===== src/rtl/fifo_pkg.sv =====
// Shared constants, depth helper and status bundle for the FIFO controller.
// Imported by fifo_ctrl_if, fifo_ptr and fifo_ctrl.
package fifo_pkg;

    localparam int FIFO_ADDR_BITS   = 3;
    localparam int FIFO_WORD_LENGTH = 8;

    typedef struct packed {
        logic full;
        logic empty;
        logic almost_full;
        logic almost_empty;
    } fifo_status_t;

    function automatic int unsigned fifo_depth(input int unsigned addr_bits);
        return 32'd1 << addr_bits;
    endfunction

endpackage


===== src/rtl/fifo_ctrl_if.sv =====
// Request/status bundle between a FIFO user (master) and fifo_ctrl (slave).
// Ports: wr_i/rd_i/clr_i requests; wr_en_o, w/r addresses, count, status, error flags.
interface fifo_ctrl_if
    import fifo_pkg::*;
#(
    parameter int AddrBits = FIFO_ADDR_BITS
) ();

    logic                wr_i;
    logic                rd_i;
    logic                clr_i;
    logic                wr_en_o;
    logic [AddrBits-1:0] w_addr_o;
    logic [AddrBits-1:0] r_addr_o;
    logic [AddrBits:0]   count_o;
    logic                full_o;
    logic                empty_o;
    logic                almost_full_o;
    logic                almost_empty_o;
    logic                overflow_o;
    logic                underflow_o;

    modport master (
        output wr_i, rd_i, clr_i,
        input  wr_en_o, w_addr_o, r_addr_o, count_o,
        input  full_o, empty_o, almost_full_o, almost_empty_o,
        input  overflow_o, underflow_o
    );

    modport slave (
        input  wr_i, rd_i, clr_i,
        output wr_en_o, w_addr_o, r_addr_o, count_o,
        output full_o, empty_o, almost_full_o, almost_empty_o,
        output overflow_o, underflow_o
    );

endinterface


===== src/rtl/fifo_ptr.sv =====
// Wrapping Bits-wide pointer register: async reset, sync clear, increment enable.
// Ports: clk_i, rst_i, clr_i (priority over inc_i), inc_i, ptr_o.
module fifo_ptr #(
    parameter int Bits = 3
) (
    input  logic            clk_i,
    input  logic            rst_i,
    input  logic            clr_i,
    input  logic            inc_i,
    output logic [Bits-1:0] ptr_o
);

    logic [Bits-1:0] r_ptr;

    always_ff @(posedge clk_i or posedge rst_i) begin
        if (rst_i) begin
            r_ptr <= '0;
        end else if (clr_i) begin
            r_ptr <= '0;
        end else if (inc_i) begin
            r_ptr <= r_ptr + Bits'(1);
        end
    end

    assign ptr_o = r_ptr;

endmodule


===== src/rtl/fifo_ctrl.sv =====
// FIFO pointer/occupancy controller driving a register file with async read.
// Ports: clk_i, rst_i (async, active-high), bus (fifo_ctrl_if.slave).
// Optional sticky overflow/underflow flags: define FIFO_CTRL_ERR_FLAGS_EN.
module fifo_ctrl
    import fifo_pkg::*;
#(
    parameter int AddrBits      = FIFO_ADDR_BITS,
    parameter int AlmostFullTh  = 6,
    parameter int AlmostEmptyTh = 2
) (
    input logic        clk_i,
    input logic        rst_i,
    fifo_ctrl_if.slave bus
);

    localparam logic [AddrBits:0] Depth =
        (AddrBits+1)'(fifo_depth(int'(AddrBits)));
    localparam logic [AddrBits:0] AfTh = (AddrBits+1)'(AlmostFullTh);
    localparam logic [AddrBits:0] AeTh = (AddrBits+1)'(AlmostEmptyTh);

    logic [AddrBits:0]   r_count;
    logic [AddrBits:0]   w_count_nxt;
    logic [AddrBits-1:0] w_head;
    logic [AddrBits-1:0] w_tail;
    logic                w_wr_acc;
    logic                w_rd_acc;
    fifo_status_t        w_status;

    // Status depends on the count register only.
    assign w_status.full         = (r_count == Depth);
    assign w_status.empty        = (r_count == '0);
    assign w_status.almost_full  = (r_count >= AfTh);
    assign w_status.almost_empty = (r_count <= AeTh);

    // A flush suppresses both accepts so nothing reaches the register file.
    assign w_wr_acc = bus.wr_i & ~w_status.full & ~bus.clr_i;
    assign w_rd_acc = bus.rd_i & ~w_status.empty & ~bus.clr_i;

    fifo_ptr #(.Bits(AddrBits)) u_tail (
        .clk_i (clk_i),
        .rst_i (rst_i),
        .clr_i (bus.clr_i),
        .inc_i (w_wr_acc),
        .ptr_o (w_tail)
    );

    fifo_ptr #(.Bits(AddrBits)) u_head (
        .clk_i (clk_i),
        .rst_i (rst_i),
        .clr_i (bus.clr_i),
        .inc_i (w_rd_acc),
        .ptr_o (w_head)
    );

    always_comb begin
        w_count_nxt = r_count;
        unique case ({w_wr_acc, w_rd_acc})
            2'b10:   w_count_nxt = r_count + (AddrBits+1)'(1);
            2'b01:   w_count_nxt = r_count - (AddrBits+1)'(1);
            default: w_count_nxt = r_count;
        endcase
    end

    always_ff @(posedge clk_i or posedge rst_i) begin
        if (rst_i) begin
            r_count <= '0;
        end else if (bus.clr_i) begin
            r_count <= '0;
        end else begin
            r_count <= w_count_nxt;
        end
    end

`ifdef FIFO_CTRL_ERR_FLAGS_EN
    logic r_overflow;
    logic r_underflow;

    always_ff @(posedge clk_i or posedge rst_i) begin
        if (rst_i) begin
            r_overflow  <= 1'b0;
            r_underflow <= 1'b0;
        end else if (bus.clr_i) begin
            r_overflow  <= 1'b0;
            r_underflow <= 1'b0;
        end else begin
            if (bus.wr_i & w_status.full) begin
                r_overflow <= 1'b1;
            end
            if (bus.rd_i & w_status.empty) begin
                r_underflow <= 1'b1;
            end
        end
    end

    assign bus.overflow_o  = r_overflow;
    assign bus.underflow_o = r_underflow;
`else
    assign bus.overflow_o  = 1'b0;
    assign bus.underflow_o = 1'b0;
`endif

    assign bus.wr_en_o        = w_wr_acc;
    assign bus.w_addr_o       = w_tail;
    assign bus.r_addr_o       = w_head;
    assign bus.count_o        = r_count;
    assign bus.full_o         = w_status.full;
    assign bus.empty_o        = w_status.empty;
    assign bus.almost_full_o  = w_status.almost_full;
    assign bus.almost_empty_o = w_status.almost_empty;

endmodule

===== src/flat_wrapper.sv =====
// flat-port wrapper written by rule: the top's interface ports become plain ports
module fifo_ctrl_flat import fifo_pkg::*;
#(
    parameter int AddrBits      = FIFO_ADDR_BITS,
    parameter int AlmostFullTh  = 6,
    parameter int AlmostEmptyTh = 2
)
  (clk_i, rst_i, bus_wr_i, bus_rd_i, bus_clr_i, bus_wr_en_o, bus_w_addr_o, bus_r_addr_o, bus_count_o, bus_full_o, bus_empty_o, bus_almost_full_o, bus_almost_empty_o, bus_overflow_o, bus_underflow_o);
  fifo_ctrl_if #(.AddrBits(AddrBits)) bus_i ();
  input logic clk_i;
  input logic rst_i;
  input wire logic [$bits(bus_i.wr_i)-1:0] bus_wr_i;
  input wire logic [$bits(bus_i.rd_i)-1:0] bus_rd_i;
  input wire logic [$bits(bus_i.clr_i)-1:0] bus_clr_i;
  output wire logic [$bits(bus_i.wr_en_o)-1:0] bus_wr_en_o;
  output wire logic [$bits(bus_i.w_addr_o)-1:0] bus_w_addr_o;
  output wire logic [$bits(bus_i.r_addr_o)-1:0] bus_r_addr_o;
  output wire logic [$bits(bus_i.count_o)-1:0] bus_count_o;
  output wire logic [$bits(bus_i.full_o)-1:0] bus_full_o;
  output wire logic [$bits(bus_i.empty_o)-1:0] bus_empty_o;
  output wire logic [$bits(bus_i.almost_full_o)-1:0] bus_almost_full_o;
  output wire logic [$bits(bus_i.almost_empty_o)-1:0] bus_almost_empty_o;
  output wire logic [$bits(bus_i.overflow_o)-1:0] bus_overflow_o;
  output wire logic [$bits(bus_i.underflow_o)-1:0] bus_underflow_o;
  assign bus_i.wr_i = bus_wr_i;
  assign bus_i.rd_i = bus_rd_i;
  assign bus_i.clr_i = bus_clr_i;
  assign bus_wr_en_o = bus_i.wr_en_o;
  assign bus_w_addr_o = bus_i.w_addr_o;
  assign bus_r_addr_o = bus_i.r_addr_o;
  assign bus_count_o = bus_i.count_o;
  assign bus_full_o = bus_i.full_o;
  assign bus_empty_o = bus_i.empty_o;
  assign bus_almost_full_o = bus_i.almost_full_o;
  assign bus_almost_empty_o = bus_i.almost_empty_o;
  assign bus_overflow_o = bus_i.overflow_o;
  assign bus_underflow_o = bus_i.underflow_o;
  fifo_ctrl #(.AddrBits(AddrBits), .AlmostFullTh(AlmostFullTh), .AlmostEmptyTh(AlmostEmptyTh)) u_core (.clk_i(clk_i), .rst_i(rst_i), .bus(bus_i));
endmodule

===== config.mk =====
export PLATFORM = ihp-sg13g2
export DESIGN_NAME = fifo_ctrl_flat
export DESIGN_NICKNAME = d
export VERILOG_FILES = /design/src/rtl/fifo_pkg.sv /design/src/rtl/fifo_ctrl_if.sv /design/src/rtl/fifo_ptr.sv /design/src/rtl/fifo_ctrl.sv /design/src/flat_wrapper.sv
export SDC_FILE = /design/constraint.sdc
export NUM_CORES = 1
export LEC_CHECK = 0
export BUFFER_PORTS_ARGS = -buffer_cell sg13g2_buf_2
export CORE_AREA = 18 18 81 84
export CTS_CLUSTER_DIAMETER = 200
export DETAILED_ROUTE_END_ITERATION = 16
export DIE_AREA = 0 0 99 102
export PLACE_DENSITY = 0.46
export SYNTH_ARGS = -nofsm -noshare
export SYNTH_HDL_FRONTEND = slang
export SYNTH_SLANG_ARGS = --single-unit
export TNS_END_PERCENT = 20

===== constraint.sdc =====
create_clock -name clk_i -period 1.6 [get_ports clk_i]
set_input_delay 0.16 -clock clk_i [delete_from_list [all_inputs] [get_ports clk_i]]
set_output_delay 0.16 -clock clk_i [all_outputs]
set_load 0.02 [all_outputs]

==> results_dict.tcl, run 1 <==
set metrics [dict create \
    syn_area_um2 1130 \
    placementRows 17 \
    synth_area_leaders "dfrbpq_1 (43%), nor2_1 (7.1%), a21oi_1 (4.8%)" \
    cts-resized-gates 0 \
    fmax_mhz 828 \
    crit_fanout 7 \
    postCtsSetupBuffers 0 \
    avgSynthCellArea_um2 14.9 \
    nets 107 \
    worst_pin_slew_ps 372 \
    finalHoldViolCount 0 \
    crit_family "compound AO/OA/AOI/OAI gates" \
    rrSetupSlack_ps 480 \
    via_count 556 \
    drive_gt1_share_pct 24.0 \
    yosysTopAreaCellShare_pct 43.3 \
    cp_data_arrival_time_ps 1050 \
    cp_num_buf_inv 1 \
    max_slew_margin_pct 85.2 \
    diodes 0 \
    synthDistinctLibCells 27 \
    setup-tns-final_ps 0 \
    antenna_found_initial 0 \
    hp-start "bus_clr_i" \
    ctsHoldBuffers 0 \
    maxCapViolations 0 \
    first_pass_iters 4 \
    avgViaCountPerCell 5.56 \
    postSynthCellCount 76 \
    worstSetupEndpointType "output port" \
    worstReg2RegEnd "u_core.bus.count_o[1]" \
    drtIter0Drc 20 \
    ir_worst_vdd_uv 1860 \
    clock-sinks 10 \
    coreArea_um2 4010 \
    reg2reg_from "u_core.bus.count_o[0]" \
    maxSlewViolCount 0 \
    skew_ps 1.69 \
    die_h_um 102 \
    rsz0062_at_grt "false" \
    clkTransAtPathRegs_ps 60 \
    layout_min_cycle_time_ps 1210 \
    place.gp.congestion 0.483 \
    postLayoutSetupSlackWorst_ps 393 \
    die_area_um2 10100 \
    hpwlAfterDp_mm 1.75 \
    h-tree-depth 1 \
    hold_end "u_core.bus.count_o[0]" \
    cts_tree "built" \
    clockRootBuffer "buf_2" \
    routedWlPerCell_um 22.2 \
    grt_first_pass_wirelength_mm 3.48 \
    io_pins 22 \
    grt_usage_pct 3.27 \
    ys_seq_area_share_pct 43.3 \
    power.total_mw 0.578 \
    synth-seq-cells 10 \
    synthFlopType "dfrbpq_1" \
    required_ps 1440 \
    grt_pass1_vias 565 \
    cts_buffers 3 \
    p_leak_nw 171 \
    fin_crit_sh_pct 75.5 \
    die_w_um 99 \
    yosys-top-cells-count "nor2_1 (11), dfrbpq_1 (10), a21oi_1 (6), nor2b_1 (6)" \
    wl_mm 2.22 \
    grt_overflow 0 \
    path_class "flip-flop to output port" \
    worstSkewPairLatency_ps 160 \
    post-place-ws_ps 521 \
    tapCellCount 0 \
    synth_top_area_cell "dfrbpq_1" \
    drc 0 \
    worstPathCellList "nand2b_1 > o21ai_1 > nor2_1 > buf_2" \
    numPortBuffers 19 \
    cts.path.max_buffers 2 \
    setup_viol 0 \
    run_status "finished clean" \
    drv_fanout 0 \
    area_growth_pct 17.3 \
    grt_max_degree 9 \
    rr_worst_depth 4 \
    start_util_pct 28.2 \
    max_stage_delay_ps 320 \
    critPathLaunchType "flip-flop" \
    ant_nets 0 \
    hold_path.class "input port to flip-flop" \
    crit_slowest_cell "o21ai_1" \
    hold_depth 2 \
    yosysMostFrequentCell "nor2_1" \
    ys_warn_count 1 \
    powerDensity_nw_per_um2 436 \
]
==> flip-flops by register name, indices dropped and copies added, names as in the netlist <==
signal / cells
u_core.u_head.ptr_o: 3
u_core.u_tail.ptr_o: 3
u_core.bus.count_o: 4
==> cells by family after synthesis <==
group,share of synthesized area [%]
AO/OA/AOI/OAI,11.1
AND/OR/NAND/NOR,27.4
XOR/XNOR,6.42
multiplexers,3.21
buffers and inverters,7.87
other,0.642
flip-flops,43.3
==> layer usage <==
metal | up-vias | track usage, % | wire length, µm
Metal5 | - | 0 | 0
Metal4 | 0 | 0 | 6
Metal3 | 3 | 5.72 | 993
Metal2 | 250 | 7.52 | 1220
Metal1 | 303 | - | -
==> through the flow <==
step	utilization (%)	hold slack [ps]	cell area (µm²)	std cells
final	33.1	168	1330	100
after global placement	32.4	323	1300	97
after CTS	33.1	162	1330	100
after floorplan	-	317	1140	77
after global routing	33.1	169	1330	100
after detailed placement	32.4	321	1300	97
==> where the power goes <==
group	total, mW	switching, mW	internal, mW
clock network	0.0919	0.0543	0.0374
registers	0.368	0.00944	0.358
logic	0.119	0.0693	0.0494
==> worst max-delay path by stage <==
stage                          start               endpoint  slack (ps)  cells past startpoint
2_1_floorplan  u_core.bus.count_o[1]  u_core.bus.count_o[1]         580                      5
3_3_place_gp   u_core.bus.count_o[0]  u_core.bus.count_o[1]         540                      4
3_5_place_dp   u_core.bus.count_o[0]  u_core.bus.count_o[1]         520                      4
4_1_cts        u_core.bus.count_o[0]            bus_wr_en_o         410                      4
5_1_grt        u_core.bus.count_o[0]            bus_wr_en_o         290                      4
6_report       u_core.bus.count_o[0]            bus_wr_en_o         390                      4
==> cell type report <==
cell class	instances	area, µm²
Multi-Input combinational cell	54	544
Fill cell	277	2680
Tie cell	2	14.5
Timing Repair Buffer	25	216
Sequential cell	10	490
Clock buffer	3	27.2
Inverter	6	34.5
==> layout by cell type (no fill, tap or decap) <==
cell / Yosys / routed
a21oi_1: 6 / 6
xnor2_1: 2 / 2
nor3_1: 2 / 2
buf_1: 3 / 6
mux2_1: 2 / 2
and2_1: 2 / 2
nor2b_1: 6 / 6
nor4_1: 1 / 1
or4_1: 1 / 1
inv_1: 5 / 5
or2_1: 3 / 3
a221oi_1: 1 / 1
nor2_1: 11 / 11
inv_2: 1 / 1
buf_2: 1 / 22
o21ai_1: 5 / 5
xor2_1: 3 / 3
and4_1: 1 / 1
nand4_1: 1 / 1
tielo: 1 / 2
nand2b_1: 3 / 3
or3_1: 1 / 1
nand3_1: 1 / 1
nor2b_2: 1 / 1
a22oi_1: 1 / 1
dfrbpq_1: 10 / 10
(Power assumes the default switching activity.)
==> run 2, diff against run 1 <==
==> constraint.sdc (replaced) <==
create_clock -name clk_i -period 1.2 [get_ports clk_i]
set_input_delay 0.12 -clock clk_i [delete_from_list [all_inputs] [get_ports clk_i]]
set_output_delay 0.12 -clock clk_i [all_outputs]
set_load 0.02 [all_outputs]
==> run 2 against run 1 <==
  * Hold slack got worse by 42 ps
  * Via count increased by 4.1%
  * Count of clock-buffer cells in the layout unchanged
  * Register-to-register slack got worse by 280 ps
  * Largest cell class unchanged
  * Critical path depth rose by 1
  * Critical path type unchanged
  * Die area is the same
  * Setup slack lost 280 ps
==> results_dict.tcl, run 2 (synthesis results as in run 1) <==
set metrics [dict create \
    run_status "finished clean" \
    rrSetupSlack_ps 200 \
    drv_fanout 0 \
    fin_crit_sh_pct 90.9 \
    coreArea_um2 4010 \
    crit_fanout 6 \
    max_stage_delay_ps 230 \
    worstSetupEndpointType "output port" \
    cts.path.max_buffers 2 \
    setup-tns-final_ps 0 \
    design_area_um2 1370 \
    area_growth_pct 21.2 \
    p_leak_nw 165 \
    hold_depth 2 \
    max_slew_margin_pct 93.0 \
    setup_viol 0 \
    worst_pin_slew_ps 177 \
    maxSlewViolCount 0 \
    powerDensity_nw_per_um2 564 \
    die_area_um2 10100 \
    final_cell_mix "buf_2 (22), buf_1 (12), nor2_1 (11), dfrbpq_1 (10)" \
    wl_mm 2.24 \
    grt_overflow 0 \
    io_pins 22 \
    via_count 579 \
    crit_slowest_cell "dfrbpq_1" \
    path_depth 5 \
    grt_pass1_vias 559 \
    fmax_mhz 917 \
    h-tree-depth 1 \
    skew_ps 1.19 \
    clkTransAtPathRegs_ps 60 \
    die_w_um 99 \
    numPortBuffers 19 \
    layout_min_cycle_time_ps 1090 \
    critPathLaunchType "flip-flop" \
    hpwlAfterDp_mm 1.78 \
    clock-sinks 10 \
    largest_reg_flops 4 \
    cts_buffers 3 \
    grt_max_degree 9 \
    avgViaCountPerCell 5.46 \
    cp_data_arrival_time_ps 970 \
    required_ps 1080 \
    place.gp.congestion 0.483 \
    worstSkewPairLatency_ps 160 \
    cts_tree "built" \
    tapCellCount 0 \
    rr_worst_depth 5 \
    ctsHoldBuffers 0 \
    clockRootBuffer "buf_2" \
    drive_gt1_share_pct 22.6 \
    first_pass_iters 4 \
    grt_first_pass_wirelength_mm 3.44 \
    postLayoutSetupSlackWorst_ps 109 \
    post-place-ws_ps 211 \
    worstPathCellList "or2_1 > o21ai_1 > buf_1 > nor2_1 > buf_2" \
    drtIter0Drc 27 \
    grt_usage_pct 3.21 \
    path_class "flip-flop to output port" \
    cp_num_buf_inv 2 \
    placementRows 17 \
    crit_family "flip-flops" \
    final_common_cell "buf_2" \
    rsz0062_at_grt "false" \
    start_util_pct 28.2 \
    hold_path.class "input port to flip-flop" \
    nets 113 \
    routedWlPerCell_um 21.1 \
    finalHoldViolCount 0 \
    die_h_um 102 \
    maxCapViolations 0 \
    ir_worst_vdd_uv 3270 \
    place_area_um2 1320 \
    antenna_found_initial 0 \
    diodes 0 \
    post-route-util_pct 34.2 \
    ant_nets 0 \
    drc 0 \
]
run 2: final timing paths:
check / start / endpoint
min reg2reg: u_core.u_head.ptr_o[2] / u_core.u_head.ptr_o[2]
max: u_core.bus.count_o[1] / bus_wr_en_o
min: bus_clr_i / u_core.bus.count_o[0]
max in group asynchronous: rst_i / u_core.u_head.ptr_o[2]
min in group asynchronous: rst_i / u_core.u_tail.ptr_o[1]
max reg2reg: u_core.bus.count_o[0] / u_core.bus.count_o[1]
run 2: cell type report:
type                    count  area [µm²]
flip-flops and latches     10         490
fillers                   292        2640
clock buffers               3        27.2
inverters                   6        34.5
repair buffers             31         259
tie cells                   2        14.5
multi-input cells          54         544
run 2: routing by layer:
| metal | global-route usage (%) | vias to the layer above | wire, µm |
|---|---|---|---|
| Metal4 | 0 | 0 | 15 |
| Metal2 | 7.76 | 256 | 1290 |
| Metal1 | - | 318 | - |
| Metal3 | 5.31 | 5 | 931 |
| Metal5 | 0 | - | 0 |
run 2: timing repair:
action / 4_1_cts / 5_1_grt
setup buffers: 0 / 3
endpoints found under the setup margin: 0 / 1
resized for setup: 0 / 0
run 2: power breakdown:
| part | switching (mW) | internal (mW) |
|---|---|---|
| clock | 0.0689 | 0.0498 |
| sequential | 0.0153 | 0.478 |
| combinational | 0.0908 | 0.0695 |
| total | 0.175 | 0.597 |
run 2: per-stage QoR:
step / power (mW) / instances / hold slack (ps)
6_report: 0.772 / 106 / 127
5_1_grt: 0.806 / 106 / 121
4_1_cts: 0.777 / 103 / 121
3_5_place_dp: 0.661 / 100 / 300
3_3_place_gp: 0.662 / 100 / 296
2_1_floorplan: 0.613 / 77 / 277
==> run 3, diff against run 2 <==
--- a/config.mk
+++ b/config.mk
@@ -10,7 +10,9 @@
 export CTS_CLUSTER_DIAMETER = 200
 export DETAILED_ROUTE_END_ITERATION = 16
 export DIE_AREA = 0 0 99 102
+export MAX_ROUTING_LAYER = Metal4
 export PLACE_DENSITY = 0.46
+export RECOVER_POWER = 50
 export SYNTH_ARGS = -nofsm -noshare
 export SYNTH_HDL_FRONTEND = slang
 export SYNTH_SLANG_ARGS = --single-unit
==> run 3 against run 2 <==
  * Sequential power is essentially flat
  * Critical path depth is the same
  * Via count is 1.4% lower
  * Setup slack worse by 2.3 ps
  * Final cell count did not move
  * Core utilization down 0.32 points
  * Clock skew rose by 2.4 ps
  * Fmax shrank 0.21%
  * Total power fell by 0.71%
  * First-iteration DRC count grew 89%
  * Non-clock buffer count unchanged
  * Final area down 0.93%
  * Critical endpoint unchanged
  * Largest cell class unchanged
  * Highest routed layer unchanged
==> results_dict.tcl, run 3 (synthesis results as in run 1) <==
set metrics [dict create \
    crit_fanout 7 \
    h-tree-depth 1 \
    grt_first_pass_wirelength_mm 3.46 \
    tapCellCount 0 \
    fmax_mhz 915 \
    grt_usage_pct 4.46 \
    grt_max_degree 9 \
    start_util_pct 28.2 \
    cts_buffers 3 \
    ctsHoldBuffers 0 \
    die_h_um 102 \
    drc 0 \
    grt_pass1_vias 554 \
    highest_layer "Metal4" \
    setup-tns-final_ps 0 \
    drtIter0Drc 51 \
    grt_overflow 0 \
    powerDensity_nw_per_um2 565 \
    clkTransAtPathRegs_ps 60 \
    clock-sinks 10 \
    worstSetupEndpointType "output port" \
    setup_viol 0 \
    p_leak_nw 166 \
    fin_crit_sh_pct 91.1 \
    run_status "finished clean" \
    nets 113 \
    placementRows 17 \
    largest_reg_flops 4 \
    fillCellCount 291 \
    coreArea_um2 4010 \
    final_cell_mix "buf_1 (19), buf_2 (15), nor2_1 (11), dfrbpq_1 (10)" \
    antenna_found_initial 0 \
    die_w_um 99 \
    place.gp.congestion 0.604 \
    ir_worst_vdd_uv 2680 \
    required_ps 1080 \
    dr_wl_metal3_um 923 \
    avgViaCountPerCell 5.39 \
    worstSkewPairLatency_ps 160 \
    hold_path.class "input port to flip-flop" \
    skew_ps 3.55 \
    path_class "flip-flop to output port" \
    numPortBuffers 19 \
    wl_metal2_mm 1.29 \
    holdWs_ps 127 \
    worst_pin_slew_ps 178 \
    cts.path.max_buffers 2 \
    finalHoldViolCount 0 \
    layout_min_cycle_time_ps 1090 \
    drv_fanout 0 \
    via_count 571 \
    routedWlPerCell_um 21.1 \
    cts_tree "built" \
    max_slew_margin_pct 92.9 \
    rsz0062_at_grt "false" \
    critPathLaunchType "flip-flop" \
    area_growth_pct 20.1 \
    clockRootBuffer "buf_2" \
    drive_gt1_share_pct 16.0 \
    final_common_cell "buf_1" \
    die_area_um2 10100 \
    wl_mm 2.23 \
    maxSlewViolCount 0 \
    ant_nets 0 \
    wl_metal4_um 16 \
    hpwlAfterDp_mm 1.78 \
    maxCapViolations 0 \
    io_pins 22 \
    first_pass_iters 4 \
    cp_data_arrival_time_ps 970 \
    diodes 0 \
]
==> run 3: area by class of cell <==
type	instances	area, µm²	area share (%)
Clock buffer	3	27.2	2.01
Timing Repair Buffer	31	247	18.2
Sequential cell	10	490	36.1
Inverter	6	34.5	2.54
Multi-Input combinational cell	54	544	40.1
Tie cell	2	14.5	1.07
==> run 3: path summary, 6_finish.rpt <==
check,cells after the start,endpoint,slack (ps),start
worst max-delay path,5,bus_wr_en_o,110,u_core.bus.count_o[0]
worst min-delay path,2,u_core.bus.count_o[0],130,bus_clr_i
worst max register to register,5,u_core.bus.count_o[1],200,u_core.bus.count_o[0]
worst min register to register,2,u_core.u_head.ptr_o[2],340,u_core.u_head.ptr_o[2]
max in group asynchronous,3,u_core.u_head.ptr_o[2],700,rst_i
min in group asynchronous,2,u_core.u_tail.ptr_o[1],290,rst_i
==> run 3: stage by stage <==
stage / utilization, % / cells / area (µm²) / setup slack (ps) / total power [mW]
floorplan: - / 77 / 1140 / 184 / 0.613
global placement: 32.9 / 100 / 1320 / 183 / 0.662
detailed placement: 32.9 / 100 / 1320 / 211 / 0.661
CTS: 33.6 / 103 / 1350 / 71.3 / 0.777
global route: 33.8 / 106 / 1360 / 14.3 / 0.804
finish: 33.8 / 106 / 1360 / 107 / 0.767
==> run 3: report_power, final <==
group	internal (mW)	switching, mW	total [mW]
Clock	0.0497	0.0670	0.117
Combinational	0.0662	0.0906	0.157
Sequential	0.478	0.0151	0.493
Total	0.594	0.173	0.767
==> run 3: timing repair <==
action                                  4_1_cts  5_1_grt
gates resized for setup                       0        0
setup buffers                                 0        3
hold endpoints to repair                      0        0
endpoints found under the setup margin        0        1
==> run 3: layer usage <==
layer   GRT usage [%]  vias up
Metal2           7.85      249
Metal5              -        -
Metal1              -      318
Metal4              0        0
Metal3           5.31        4
==> run 3: worst max-delay path, stage by stage, from the launching register on <==
cell and delay (ps):
dfrbpq_1 240, nand2b_1 120, o21ai_1 180, buf_1 130, nor2_1 40, buf_2 100
